$ cat config.mk
export PLATFORM = asap7
export DESIGN_NAME = clk_freq_monitor
export DESIGN_NICKNAME = d
export VERILOG_FILES = /design/src/rtl/clk_freq_monitor.sv
export SDC_FILE = /design/constraint.sdc
export NUM_CORES = 1
export LEC_CHECK = 0
export ABC_AREA = 1
export BUFFER_PORTS_ARGS = -buffer_cell BUFx2_ASAP7_75t_R
export CAP_MARGIN = 20
export CORE_UTILIZATION = 50
export CORNER = TC
export CTS_BUF_LIST = BUFx8_ASAP7_75t_R
export DETAILED_ROUTE_END_ITERATION = 16
export PLACE_DENSITY = 0.74
export SLEW_MARGIN = 20
export SYNTH_ARGS = -nofsm -noshare
export SYNTH_HDL_FRONTEND = slang
export SYNTH_SLANG_ARGS = --single-unit
$ cat constraint.sdc
# times in ps, capacitances in fF
create_clock -name clk -period 400 [get_ports clk]
set_input_delay 60 -clock clk [delete_from_list [all_inputs] [get_ports clk]]
set_output_delay 60 -clock clk [all_outputs]
set_load 3 [all_outputs]
$ cat src/rtl/clk_freq_monitor.sv
// Measures the frequency of an asynchronous clock (clkmon) by counting its rising
// edges over a fixed window of reference cycles, and tracks frequency lock.
module clk_freq_monitor #(
  parameter int GATE_CYCLES  = 50000,
  parameter int CNT_W        = 16,
  parameter int EXP_MIN      = 3100,
  parameter int EXP_MAX      = 3150,
  parameter int LOCK_WINDOWS = 4
) (
  input  logic             clk,
  input  logic             rst,
  input  logic             clkmon,
  output logic [CNT_W-1:0] count,
  output logic             count_valid,
  output logic             in_range,
  output logic             overflow,
  output logic             locked
);

  localparam int                GATE_W    = (GATE_CYCLES > 1) ? $clog2(GATE_CYCLES) : 1;
  localparam logic [GATE_W-1:0] GATE_LAST = GATE_W'(GATE_CYCLES - 1);
  localparam logic [CNT_W-1:0]  CNT_MAX   = '1;
  localparam logic [CNT_W-1:0]  EXP_LO    = CNT_W'(EXP_MIN);
  localparam logic [CNT_W-1:0]  EXP_HI    = CNT_W'(EXP_MAX);
  localparam logic [3:0]        LOCK_N    = 4'(LOCK_WINDOWS);

  typedef enum logic [1:0] {
    UNLOCKED = 2'd0,
    ACQUIRE  = 2'd1,
    LOCKED   = 2'd2
  } state_e;

  // sync_q[0] = s1, sync_q[1] = s2, sync_q[2] = s3 (edge-detect delay)
  logic [2:0]        sync_q, sync_d;
  logic [GATE_W-1:0] gate_q, gate_d;
  logic [CNT_W-1:0]  edge_cnt_q, edge_cnt_d;
  logic              ovf_q, ovf_d;
  logic [3:0]        good_q, good_d;
  state_e            state_q, state_d;
  logic [CNT_W-1:0]  count_q, count_d;
  logic              count_valid_q, count_valid_d;
  logic              in_range_q, in_range_d;
  logic              overflow_q, overflow_d;
  logic              locked_q, locked_d;

  logic              edge_det, tc, sat_now, ovf_next, win_in_range;
  logic [CNT_W-1:0]  cnt_next;

  // Datapath: window counters and the result latched on the terminal cycle.
  always_comb begin
    sync_d       = {sync_q[1:0], clkmon};
    edge_det     = sync_q[1] & ~sync_q[2];
    tc           = (gate_q == GATE_LAST);
    sat_now      = edge_det && (edge_cnt_q == CNT_MAX);
    cnt_next     = (edge_det && !sat_now) ? edge_cnt_q + 1'b1 : edge_cnt_q;
    ovf_next     = ovf_q | sat_now;
    win_in_range = !ovf_next && (cnt_next >= EXP_LO) && (cnt_next <= EXP_HI);

    gate_d        = tc ? '0 : gate_q + 1'b1;
    edge_cnt_d    = tc ? '0 : cnt_next;
    ovf_d         = tc ? 1'b0 : ovf_next;
    count_d       = tc ? cnt_next : count_q;
    overflow_d    = tc ? ovf_next : overflow_q;
    in_range_d    = tc ? win_in_range : in_range_q;
    count_valid_d = tc;
  end

  // Lock FSM: state register.
  always_ff @(posedge clk) begin
    if (rst) begin
      state_q <= UNLOCKED;
      good_q  <= '0;
    end else begin
      state_q <= state_d;
      good_q  <= good_d;
    end
  end

  // Lock FSM: next state, advanced only at the end of each window.
  always_comb begin
    state_d = state_q;
    good_d  = good_q;
    if (tc) begin
      case (state_q)
        UNLOCKED: begin
          if (win_in_range) begin
            good_d  = 4'd1;
            state_d = (LOCK_N == 4'd1) ? LOCKED : ACQUIRE;
          end
        end
        ACQUIRE: begin
          if (win_in_range) begin
            good_d = good_q + 4'd1;
            if (good_q + 4'd1 == LOCK_N) state_d = LOCKED;
          end else begin
            good_d  = '0;
            state_d = UNLOCKED;
          end
        end
        LOCKED: begin
          if (!win_in_range) begin
            good_d  = '0;
            state_d = UNLOCKED;
          end
        end
        default: begin
          good_d  = '0;
          state_d = UNLOCKED;
        end
      endcase
    end
  end

  // Lock FSM: output, registered so it moves with the count_valid strobe.
  always_comb begin
    locked_d = (state_d == LOCKED);
  end

  always_ff @(posedge clk) begin
    if (rst) begin
      sync_q        <= '0;
      gate_q        <= '0;
      edge_cnt_q    <= '0;
      ovf_q         <= 1'b0;
      count_q       <= '0;
      count_valid_q <= 1'b0;
      in_range_q    <= 1'b0;
      overflow_q    <= 1'b0;
      locked_q      <= 1'b0;
    end else begin
      sync_q        <= sync_d;
      gate_q        <= gate_d;
      edge_cnt_q    <= edge_cnt_d;
      ovf_q         <= ovf_d;
      count_q       <= count_d;
      count_valid_q <= count_valid_d;
      in_range_q    <= in_range_d;
      overflow_q    <= overflow_d;
      locked_q      <= locked_d;
    end
  end

  // count_valid is a one-cycle strobe with no ready: consumers sample count,
  // in_range, overflow and locked while it is high; the values hold until the next strobe.
  assign count       = count_q;
  assign count_valid = count_valid_q;
  assign in_range    = in_range_q;
  assign overflow    = overflow_q;
  assign locked      = locked_q;

endmodule

==> results of run 1 <==
[where the power goes]
group / switching, W / leakage, nW / internal (W)
sequential: 0.00000123 / 13.6 / 0.000186
clock: 0.0000695 / 3.31 / 0.000112
combinational: 0.00000999 / 38.8 / 0.00000632
total: 0.0000807 / 55.7 / 0.000304
[layout make-up]
class,count,area share (%)
clock buffer,13,3.89
clock inverter,3,0.349
inverter,84,6.29
multi-input combinational,257,47.3
sequential,62,31.0
tap,72,3.59
timing repair buffer,53,7.59
[cells in the mapped netlist (2+ instances only)]
master,number,share of area (%)
AO32x1,5,1.2
AND5x1,4,0.93
INVx1,84,7.3
XNOR2x2,2,0.64
NOR2x1,48,8.4
NOR3x1,6,1.9
DFFHQNx1,62,36
AO22x1,13,3.4
AND4x1,4,0.81
NAND2x1,43,7.5
NOR2x2,7,2.0
BUFx2,8,1.2
BUFx6f,2,0.58
NAND2x2,6,1.7
XOR2x2,9,2.9
AND3x1,17,3.0
OR4x1,2,0.41
AND2x2,29,5.1
NAND3x1,11,3.5
OAI21x1,21,4.9
AO21x1,9,1.6
AOI21x1,14,3.3
[kinds of logic (layout without fill, tap and decap cells)]
logic type	after synthesis	in the layout	share of synthesized area, %
simple gates	180	180	35.9
buf+inv	94	153	9.08
compound gates	66	66	15.4
flops	62	62	36.1
xor+xnor	11	11	3.52
[sequential cells by signal (all words and copies together) (netlist names)]
signal	flops
ovf_q	1
good_q	4
locked	1
gate_q	16
in_range	1
edge_cnt_q	16
count	16
overflow	1
state_q	2
sync_q	3
count_valid	1
[path summary, 6_finish.rpt]
| kind | start | to |
|---|---|---|
| max reg2reg | edge_cnt_q[7] | good_q[1] |
| min reg2reg | sync_q[0] | sync_q[1] |
| max | edge_cnt_q[7] | good_q[1] |
| min | rst | sync_q[2] |
[timing repair]
| action | in CTS | in global routing |
|---|---|---|
| setup buffers | 0 | 8 |
| endpoints found under the setup margin | 0 | 6 |
| gates resized for setup | 0 | 4 |
[critical path: stages, from the launching register on]
cell	delay, ps
DFFHQNx1	57
NOR2x1	25
NAND2x2	27
NOR2x2	15
AOI21x1	18
BUFx6f	29
AND2x2	28
AOI21x1	14
OAI21x1	19
INVx1	12
NAND2x1	22
NOR2x2	21
NAND2x2	18
NOR2x2	18
OAI21x1	18
NAND2x1	15
NOR2x2	11
[routing by layer]
metal	up-vias	routed length, um
M4	33	39
M3	114	412
M2	1750	327
M5	0	29
M1	1407	-
M6	0	0
M7	-	0
[placed cells by master (no fill, tap or decap)]
cell type / count
NAND2x1: 42
OAI22x1: 1
NAND2x2: 7
NAND3x1: 11
AND2x2: 28
INVx4: 1
OR2x4: 1
OA21x2: 1
BUFx3: 29
NOR2x2: 8
AOI211x1: 1
INVx3: 1
BUFx2: 22
BUFx8: 13
XOR2x2: 9
AO22x1: 13
OR3x1: 1
XNOR2x2: 2
OR4x1: 2
NOR2x1: 47
AND2x4: 1
OAI21x1: 21
AND4x1: 4
DFFHQNx1: 62
AOI22x1: 1
INVx1: 85
AND3x1: 17
AOI21x1: 14
BUFx6f: 2
NOR3x1: 6
AO21x1: 9
AND5x1: 4
OR2x2: 1
AO32x1: 5
[metrics by stage]
step / hold slack, ps / setup WS [ps]
after floorplan: 47.7 / -28.9
after global placement: 48.7 / 9.54
after global routing: 22.3 / -0.0551
after CTS: 23.3 / 7.52
after detailed placement: 49.7 / 4.07
final: 23.5 / 13.6
==> reports/metrics.csv, run 1 <==
stage,metric,value,unit
logic_synthesis,synth warn,1,
power,Lkg Pwr,55.7,nW
worst_setup_path,FF-to-FF setup slack,14,ps
place,Placer Congestion,0.537,
detailed_routing,drt wl/cell,1.49,um
floorplan,CORE AREA,96.6,um2
place,DP Cell Count,520,
grt,largest net degree at the start of global routing,30,
worst_setup_path,Crit Path Class,flip-flop to flip-flop,
cells_and_area,Util after Layout,60.5,%
floorplan,Die H,12.0,um
clock_tree,CTS root buffer,BUFx8,
logic_synthesis,mean area per synthesized cell,0.121,um2
grt,vias in the first global route,3176,
place,Area after DPL,55.1,um2
logic_synthesis,synthesis-stage register bit count,62,
detailed_routing,via-per-instance ratio,6.07,
power,worst vdd rail ir drop,2.52,mV
timing,relative slew slack,78.0,%
logic_synthesis,Post-Syn Instances,413,
clock_tree,"Clk pin slew, worst setup/hold paths",15,ps
clock_tree,clk buf depth,2,
floorplan,I/O pins,23,
worst_setup_path,CP required,440,ps
cells_and_area,share of post-route cells with drive strength above 1,26.7,%
cells_and_area,Layout area overhead,16.6,%
detailed_routing,Residual DRC,0,
detailed_routing,Starting DRT DRC Count,79,
timing,endpoints failing hold,0,
worst_hold_path,hold depth,2,
timing,clk_skew,3.27,ps
logic_synthesis,predominant post-synthesis flop cell,DFFHQNx1,
timing,minimum clock period,386,ps
clock_tree,Clock Latency Late Sink,53,ps
detailed_routing,"antenna viol nets, final",0,
worst_setup_path,Worst R2R Path Depth,16,
grt,M4 Use GR,1.60,%
cells_and_area,fin nets,470,
floorplan,Initial Util,51.9,%
job,maxcap violations,0,
worst_setup_path,Setup crit start kind,flip-flop,
detailed_routing,drt pass-1 iters,2,
cells_and_area,diode count,0,
worst_setup_path,arrival time worst endpoint,426,ps
grt,first-pass GRT wire length,1.36,mm
cells_and_area,Finished Layout Cells,544,
clock_tree,# H-tree levels,3,
grt,GRT Util Overall,7.12,%
run_status,status,"complete, no violations",
grt,grt ovf,0,
timing,setup violators final,0,
worst_setup_path,"critical path fanouts, max",11,
logic_synthesis,Syn Nets,416,
timing,Slew Limit Fails,0,
floorplan,DIE AREA,144,um2
timing,Final TNS setup,0,ps
worst_setup_path,critical path capture point type,flip-flop,
floorplan,chip width,12.0,um
grt,M2 Use GR,15.6,%
detailed_routing,final WL,809,um
clock_tree,total CTS buffers,9,
worst_hold_path,Hold WC Path Type,input pin to flip-flop,
logic_synthesis,synth unique cells,29,
logic_synthesis,register area share after synthesis,36.1,%
logic_synthesis,synthesized cell area,50.1,um2
clock_tree,cts hold-fix bufs,0,
clock_tree,clk sinks,62,
grt,GRT M3 Usage,14.4,%
clock_tree,TritonCTS clock tree,built,
cells_and_area,Multi-input gate area,27.6,um2
cells_and_area,Storage cell area,18.1,um2
place,port buffer count,22,
timing,worst slew pin tran,70.3,ps
power,P per Cell Area,6600,nW/um2
grt,GRT busiest layer,M2,
power,"Power, Total",0.000385,W
floorplan,Cell Rows,36,
place,DP HPWL,637,um
timing,Max Clock Freq,2590,MHz
cells_and_area,Filler cells,486,
cells_and_area,design area,58.4,um2
timing,Final period util,96.6,%
detailed_routing,Via Count,3304,
logic_synthesis,fraction of registers with async set/reset,0,%
Power figures use the tool's default switching activity.
==> run 2: changes to the inputs <==
--- a/config.mk
+++ b/config.mk
@@ -5,7 +5,7 @@
 export SDC_FILE = /design/constraint.sdc
 export NUM_CORES = 1
 export LEC_CHECK = 0
-export ABC_AREA = 1
+export ABC_AREA = 0
 export BUFFER_PORTS_ARGS = -buffer_cell BUFx2_ASAP7_75t_R
 export CAP_MARGIN = 20
 export CORE_UTILIZATION = 50
==> run 2 against run 1 <==
  * Synthesized cell count is 15% lower
  * First-iteration DRC count is 10% lower
  * Hold slack better by 3.2 ps
  * Register-to-register slack worse by 5 ps
  * Utilization is 1.8 points lower
  * Sequential share of layout area is 3.1 points higher
  * Final area is 9.2% lower
  * Power is 4.7% lower
  * Sequential power hardly changed
  * Via count is 0.73% lower
  * Critical path depth is 7 lower
  * Non-clock buffer count is 2 lower
  * Critical path type unchanged
  * Highest routed layer unchanged
==> reports/metrics.csv, run 2 <==
stage,metric,value,unit
run_status,status,"complete, no violations",
detailed_routing,Residual DRC,0,
logic_synthesis,Syn Nets,356,
power,worst vdd rail ir drop,2.09,mV
clock_tree,"Clk pin slew, worst setup/hold paths",15,ps
timing,relative slew slack,68.6,%
cells_and_area,Layout area overhead,15.2,%
logic_synthesis,register area share after synthesis,39.3,%
detailed_routing,Starting DRT DRC Count,71,
place,DP Cell Count,456,
logic_synthesis,post-synthesis xor/xnor area fraction,4.59,%
cells_and_area,"commonest non-fill, non-tap cells in the layout","DFFHQNx1, INVx1, AND3x1, BUFx3, BUFx2",
logic_synthesis,post-synth top area share,39.3,%
place,DP HPWL,644,um
logic_synthesis,main combinational cell family by area after synthesis,simple AND/OR/NAND/NOR gates,
timing,RSZ-0062 raised after global routing,no,
logic_synthesis,predominant post-synthesis flop cell,DFFHQNx1,
clock_tree,TritonCTS clock tree,built,
timing,clk_skew,3.07,ps
grt,first-pass GRT wire length,1.40,mm
logic_synthesis,synth top area cells,"DFFHQNx1, AND3x1, OA211x2",
floorplan,I/O pins,23,
timing,setup violators final,0,
power,P per Cell Area,6930,nW/um2
job,maxcap violations,0,
timing,Final TNS setup,0,ps
worst_setup_path,slowest cell delay on critical path,66,ps
timing,endpoints failing hold,0,
grt,M2 Use GR,18.6,%
grt,grt ovf,0,
cells_and_area,share of post-route cells with drive strength above 1,34.6,%
detailed_routing,drt wl/cell,1.83,um
logic_synthesis,post-synthesis compound-gate area fraction,15.2,%
logic_synthesis,most frequent cell after synthesis,DFFHQNx1,
floorplan,Cell Rows,35,
grt,M4 Use GR,1.98,%
worst_setup_path,critical path capture point type,flip-flop,
power,Lkg Pwr,53.3,nW
detailed_routing,via-per-instance ratio,6.95,
clock_tree,# H-tree levels,3,
timing,Max Clock Freq,2560,MHz
worst_setup_path,Setup crit start kind,flip-flop,
logic_synthesis,mean area per synthesized cell,0.130,um2
logic_synthesis,post-synthesis simple-gate area fraction,33.2,%
timing,Slew Limit Fails,0,
floorplan,chip width,11.6,um
logic_synthesis,synth warn,1,
timing,worst setup margin,9.08,ps
detailed_routing,Via Count,3280,
detailed_routing,drt pass-1 iters,4,
cells_and_area,fin nets,400,
grt,largest net degree at the start of global routing,19,
worst_setup_path,slowest CP cell,DFFHQNx1,
clock_tree,cts hold-fix bufs,0,
logic_synthesis,synthesis-stage register bit count,62,
grt,GRT busiest layer,M2,
logic_synthesis,leading area contributor after synthesis,DFFHQNx1,
floorplan,Initial Util,50.9,%
logic_synthesis,fraction of registers with async set/reset,0,%
cells_and_area,Finished Layout Cells,472,
timing,Final period util,97.7,%
floorplan,DIE AREA,134,um2
detailed_routing,final WL,863,um
grt,GRT M3 Usage,15.8,%
worst_setup_path,Crit Path Class,flip-flop to flip-flop,
logic_synthesis,synthesized cell area,46.0,um2
clock_tree,clk sinks,62,
logic_synthesis,Post-Syn Instances,353,
cells_and_area,"commonest non-fill, non-tap cell in the layout",DFFHQNx1,
grt,vias in the first global route,3038,
worst_setup_path,"critical path fanouts, max",6,
cells_and_area,Filler cells,481,
floorplan,Die H,11.6,um
worst_setup_path,arrival time worst endpoint,441,ps
place,Placer Congestion,0.555,
worst_hold_path,Hold WC Path Type,input pin to flip-flop,
logic_synthesis,most instantiated cells after synthesis,"DFFHQNx1, INVx1, AND3x1, NAND2x1",
clock_tree,CTS root buffer,BUFx8,
floorplan,CORE AREA,90.3,um2
logic_synthesis,synth unique cells,35,
worst_setup_path,worst-path cell chain,"OR4x1, OR4x2, BUFx3, OR2x2, AO21x1, OA211x2, AND3x4, AND5x2, AO21x2",
clock_tree,Setup Buffers After CTS,0,
logic_synthesis,Adder-Cell Fraction of Synth Area,0,%
clock_tree,total CTS buffers,9,
timing,minimum clock period,391,ps
cells_and_area,diode count,0,
detailed_routing,"antenna viol nets, final",0,
timing,worst slew pin tran,100,ps
place,port buffer count,22,
worst_setup_path,CP required,450,ps
clock_tree,clk buf depth,2,
clock_tree,Clock Latency Late Sink,53,ps
place,dpl ws,10.5,ps
grt,GRT Util Overall,7.99,%
==> run 2: cell count changes after synthesis, sizes merged, moves of 12 or more <==
cell   previous run  this run
OR4               2        16
OA211             0        17
AND3             17        31
OR3               1        17
AOI21            14         0
NOR2             55        19
AO22             13         1
NAND2            49        20
INV              84        43
==> run 2: routing by layer <==
layer | vias to the layer above | routed length, um
M7 | - | 0
M6 | 0 | 0
M5 | 0 | 20
M4 | 24 | 68
M3 | 161 | 417
M2 | 1787 | 358
M1 | 1308 | -
==> run 2: worst paths after layout <==
check	start	endpoint	slack, ps	cells after the start
max	edge_cnt_q[11]	good_q[3]	9	9
min	clkmon	sync_q[0]	27	2
max reg2reg	edge_cnt_q[11]	good_q[3]	9	9
min reg2reg	sync_q[0]	sync_q[1]	49	1
==> run 2: worst max-delay path: cells and delay by family (launching register included) <==
| family | cells | cell delay, ps |
|---|---|---|
| DFF | 1 | 66 |
| and+or+nand+nor | 5 | 197 |
| buffers and inverters | 1 | 30 |
| AOI/OAI and AO/OA | 3 | 93 |
==> run 2: timing repair <==
item	CTS	global route
resized for setup	0	1
endpoints found under the hold margin	0	0
endpoints found under the setup margin	0	2
==> run 2: metrics by stage <==
step	total power, W	area (um2)	utilization (%)	hold WS (ps)
2_1_floorplan	0.000200	46.2	-	48.7
3_3_place_gp	0.000202	50.7	56.1	50.7
3_5_place_dp	0.000202	50.7	56.1	50.4
4_1_cts	0.000369	53.0	58.7	26.0
5_1_grt	0.000375	53.0	58.7	24.2
6_report	0.000367	53.0	58.7	26.7
==> run 2: power by group <==
part / total [W] / switching, W / internal, W
logic: 0.00000958 / 0.00000594 / 0.00000360
registers: 0.000187 / 0.00000109 / 0.000186
clock network: 0.000171 / 0.0000729 / 0.0000979
total: 0.000367 / 0.0000799 / 0.000287
==> run 2: cell type report <==
cell class                 instances  area, um2  share of cell area, %
multi-input combinational        230       24.6                   46.3
sequential                        62       18.1                   34.1
timing repair buffer              51       4.14                   7.81
tap                               70       2.04                   3.85
clock buffer                      11       1.92                   3.63
inverter                          43       1.88                   3.55
clock inverter                     5      0.394                  0.743
==> run 2: kinds of logic after synthesis <==
family                 count (synthesis)
AO/OA/AOI/OAI                         63
flip-flops                            62
buffers and inverters                 61
AND/OR/NAND/NOR                      154
XOR/XNOR                              13
==> run 3: changes to the inputs <==
--- a/config.mk
+++ b/config.mk
@@ -13,6 +13,7 @@
 export CTS_BUF_LIST = BUFx8_ASAP7_75t_R
 export DETAILED_ROUTE_END_ITERATION = 16
 export PLACE_DENSITY = 0.74
+export SETUP_SLACK_MARGIN = 10.0
 export SLEW_MARGIN = 20
 export SYNTH_ARGS = -nofsm -noshare
 export SYNTH_HDL_FRONTEND = slang
==> run 3 against run 2 <==
  * Fmax up 2.4%
  * Combinational power up 4%
  * Via count unchanged
  * First-iteration DRC count down 1.4%
  * Critical path depth down 1
  * Utilization up 1.0 points
  * Register-to-register slack better by 9 ps
  * Die area unchanged
  * Critical path type unchanged
  * Largest cell class unchanged
==> reports/metrics.csv, run 3 (synthesis gave the netlist of run 2 again) <==
stage,metric,value,unit
run_status,status,"complete, no violations",
detailed_routing,M4 wire length,59,um
clock_tree,clk sinks,62,
timing,endpoints failing hold,0,
cells_and_area,"commonest non-fill, non-tap cells in the layout","DFFHQNx1, INVx1, BUFx3, AND3x1, BUFx2",
timing,clk_skew,3.52,ps
worst_setup_path,slowest cell delay on critical path,60,ps
detailed_routing,M2 wire length,338,um
floorplan,Initial Util,50.9,%
worst_setup_path,crit-path leading delay family,simple AND/OR/NAND/NOR gates,
timing,Final period util,95.4,%
worst_setup_path,CP required,440,ps
grt,largest net degree at the start of global routing,23,
clock_tree,CTS root buffer,BUFx8,
clock_tree,# H-tree levels,3,
floorplan,I/O pins,23,
clock_tree,TritonCTS clock tree,built,
worst_setup_path,slowest CP cell,OR4x2,
clock_tree,Clock Latency Late Sink,53,ps
clock_tree,total CTS buffers,9,
worst_setup_path,"critical path fanouts, max",6,
cells_and_area,Filler cells,468,
detailed_routing,wire length on M3,430,um
detailed_routing,"antenna viol nets, final",0,
job,maxcap violations,0,
detailed_routing,final WL,861,um
place,DP HPWL,643,um
detailed_routing,via-per-instance ratio,6.82,
timing,Max Clock Freq,2620,MHz
clock_tree,"Clk pin slew, worst setup/hold paths",14,ps
timing,setup violators final,0,
worst_setup_path,worst-path cell chain,"OR4x1, OR4x2, OR4x2, AOI22x1, OA211x2, AND3x4, AND5x2, AO21x2",
detailed_routing,Via Count,3280,
worst_setup_path,arrival time worst endpoint,422,ps
cells_and_area,"commonest non-fill, non-tap cell in the layout",DFFHQNx1,
grt,first-pass GRT wire length,1.42,mm
detailed_routing,Starting DRT DRC Count,70,
worst_hold_path,Hold WC Path Type,input pin to flip-flop,
floorplan,chip width,11.6,um
cells_and_area,share of post-route cells with drive strength above 1,36.3,%
timing,Final TNS setup,0,ps
cells_and_area,Multi-input gate area,24.7,um2
worst_setup_path,critical path capture point type,flip-flop,
cells_and_area,fin nets,409,
cells_and_area,Storage cell area,18.1,um2
grt,grt ovf,0,
floorplan,DIE AREA,134,um2
power,worst vdd rail ir drop,2.68,mV
grt,vias in the first global route,3158,
power,Lkg Pwr,55.5,nW
worst_setup_path,Crit Path Class,flip-flop to flip-flop,
place,port buffer count,22,
detailed_routing,Residual DRC,0,
timing,RSZ-0062 raised after global routing,no,
grt,GRT Util Overall,8.11,%
cells_and_area,Util after Layout,59.7,%
timing,minimum clock period,382,ps
cells_and_area,diode count,0,
worst_setup_path,Worst Path Buf+Inv,0,
timing,relative slew slack,67.1,%
timing,Slew Limit Fails,0,
detailed_routing,drt pass-1 iters,3,
place,Placer Congestion,0.565,
floorplan,Cell Rows,35,
detailed_routing,drt wl/cell,1.79,um
floorplan,CORE AREA,90.3,um2
cells_and_area,Layout area overhead,17.3,%
floorplan,Die H,11.6,um
timing,worst slew pin tran,105,ps
clock_tree,clk buf depth,2,
power,P per Cell Area,6700,nW/um2
worst_setup_path,cell mode on critical path,OR4x2,
worst_setup_path,Setup crit start kind,flip-flop,
-- run 3: layer usage --
metal,part of all wire [%],track usage [%],up-vias
M6,0,0,0
M4,6.9,1.77,33
M7,0,0,-
M2,39,17.7,1766
M3,50,16.8,154
M1,-,-,1327
M5,3.7,3.15,0
-- run 3: stage by stage --
| step | hold WS (ps) | total power [W] | instances | setup WS (ps) | instance area (um2) |
|---|---|---|---|---|---|
| 2_1_floorplan | 48.7 | 0.000200 | 353 | 0.581 | 46.2 |
| 3_3_place_gp | 50.6 | 0.000202 | 458 | 15.0 | 50.9 |
| 3_5_place_dp | 49.5 | 0.000202 | 458 | 4.03 | 50.9 |
| 4_1_cts | 27.3 | 0.000362 | 474 | 11.7 | 53.1 |
| 5_1_grt | 26.9 | 0.000369 | 481 | 11.6 | 54.0 |
| 6_report | 27.8 | 0.000362 | 481 | 18.3 | 54.0 |
-- run 3: worst reg2reg max path, delay by kind of cell, from the launching register on --
family          cells  stage delay, ps
simple gates        5             242
compound gates      3              75
flops               1              54
-- run 3: area by class of cell --
type | instances | area share (%)
multi-input combinational | 230 | 45.8
sequential | 62 | 33.5
timing repair buffer | 60 | 9.35
tap | 70 | 3.78
clock buffer | 11 | 3.57
inverter | 43 | 3.49
clock inverter | 5 | 0.540
-- run 3: worst paths after layout --
| path | start | end | slack (ps) | cells after the start |
|---|---|---|---|---|
| setup / recovery | edge_cnt_q[0] | good_q[3] | 18 | 8 |
| hold / removal | clkmon | sync_q[0] | 28 | 2 |
| setup reg to reg | edge_cnt_q[0] | good_q[3] | 18 | 8 |
| hold reg to reg | sync_q[0] | sync_q[1] | 51 | 1 |
-- run 3: what timing repair did --
action                     4_1_cts  5_1_grt
setup endpoints to repair        2        6
hold endpoints to repair         0        0
hold buffers                     0        0
setup buffers                    0        7
pin swaps                        0        7
gates resized for setup          1        2
-- run 3: report_power, final --
group          internal (W)   total, W  switching (W)
clock network     0.0000959   0.000165      0.0000686
logic            0.00000396  0.0000100     0.00000605
registers          0.000186   0.000187     0.00000106
total              0.000286   0.000362      0.0000757
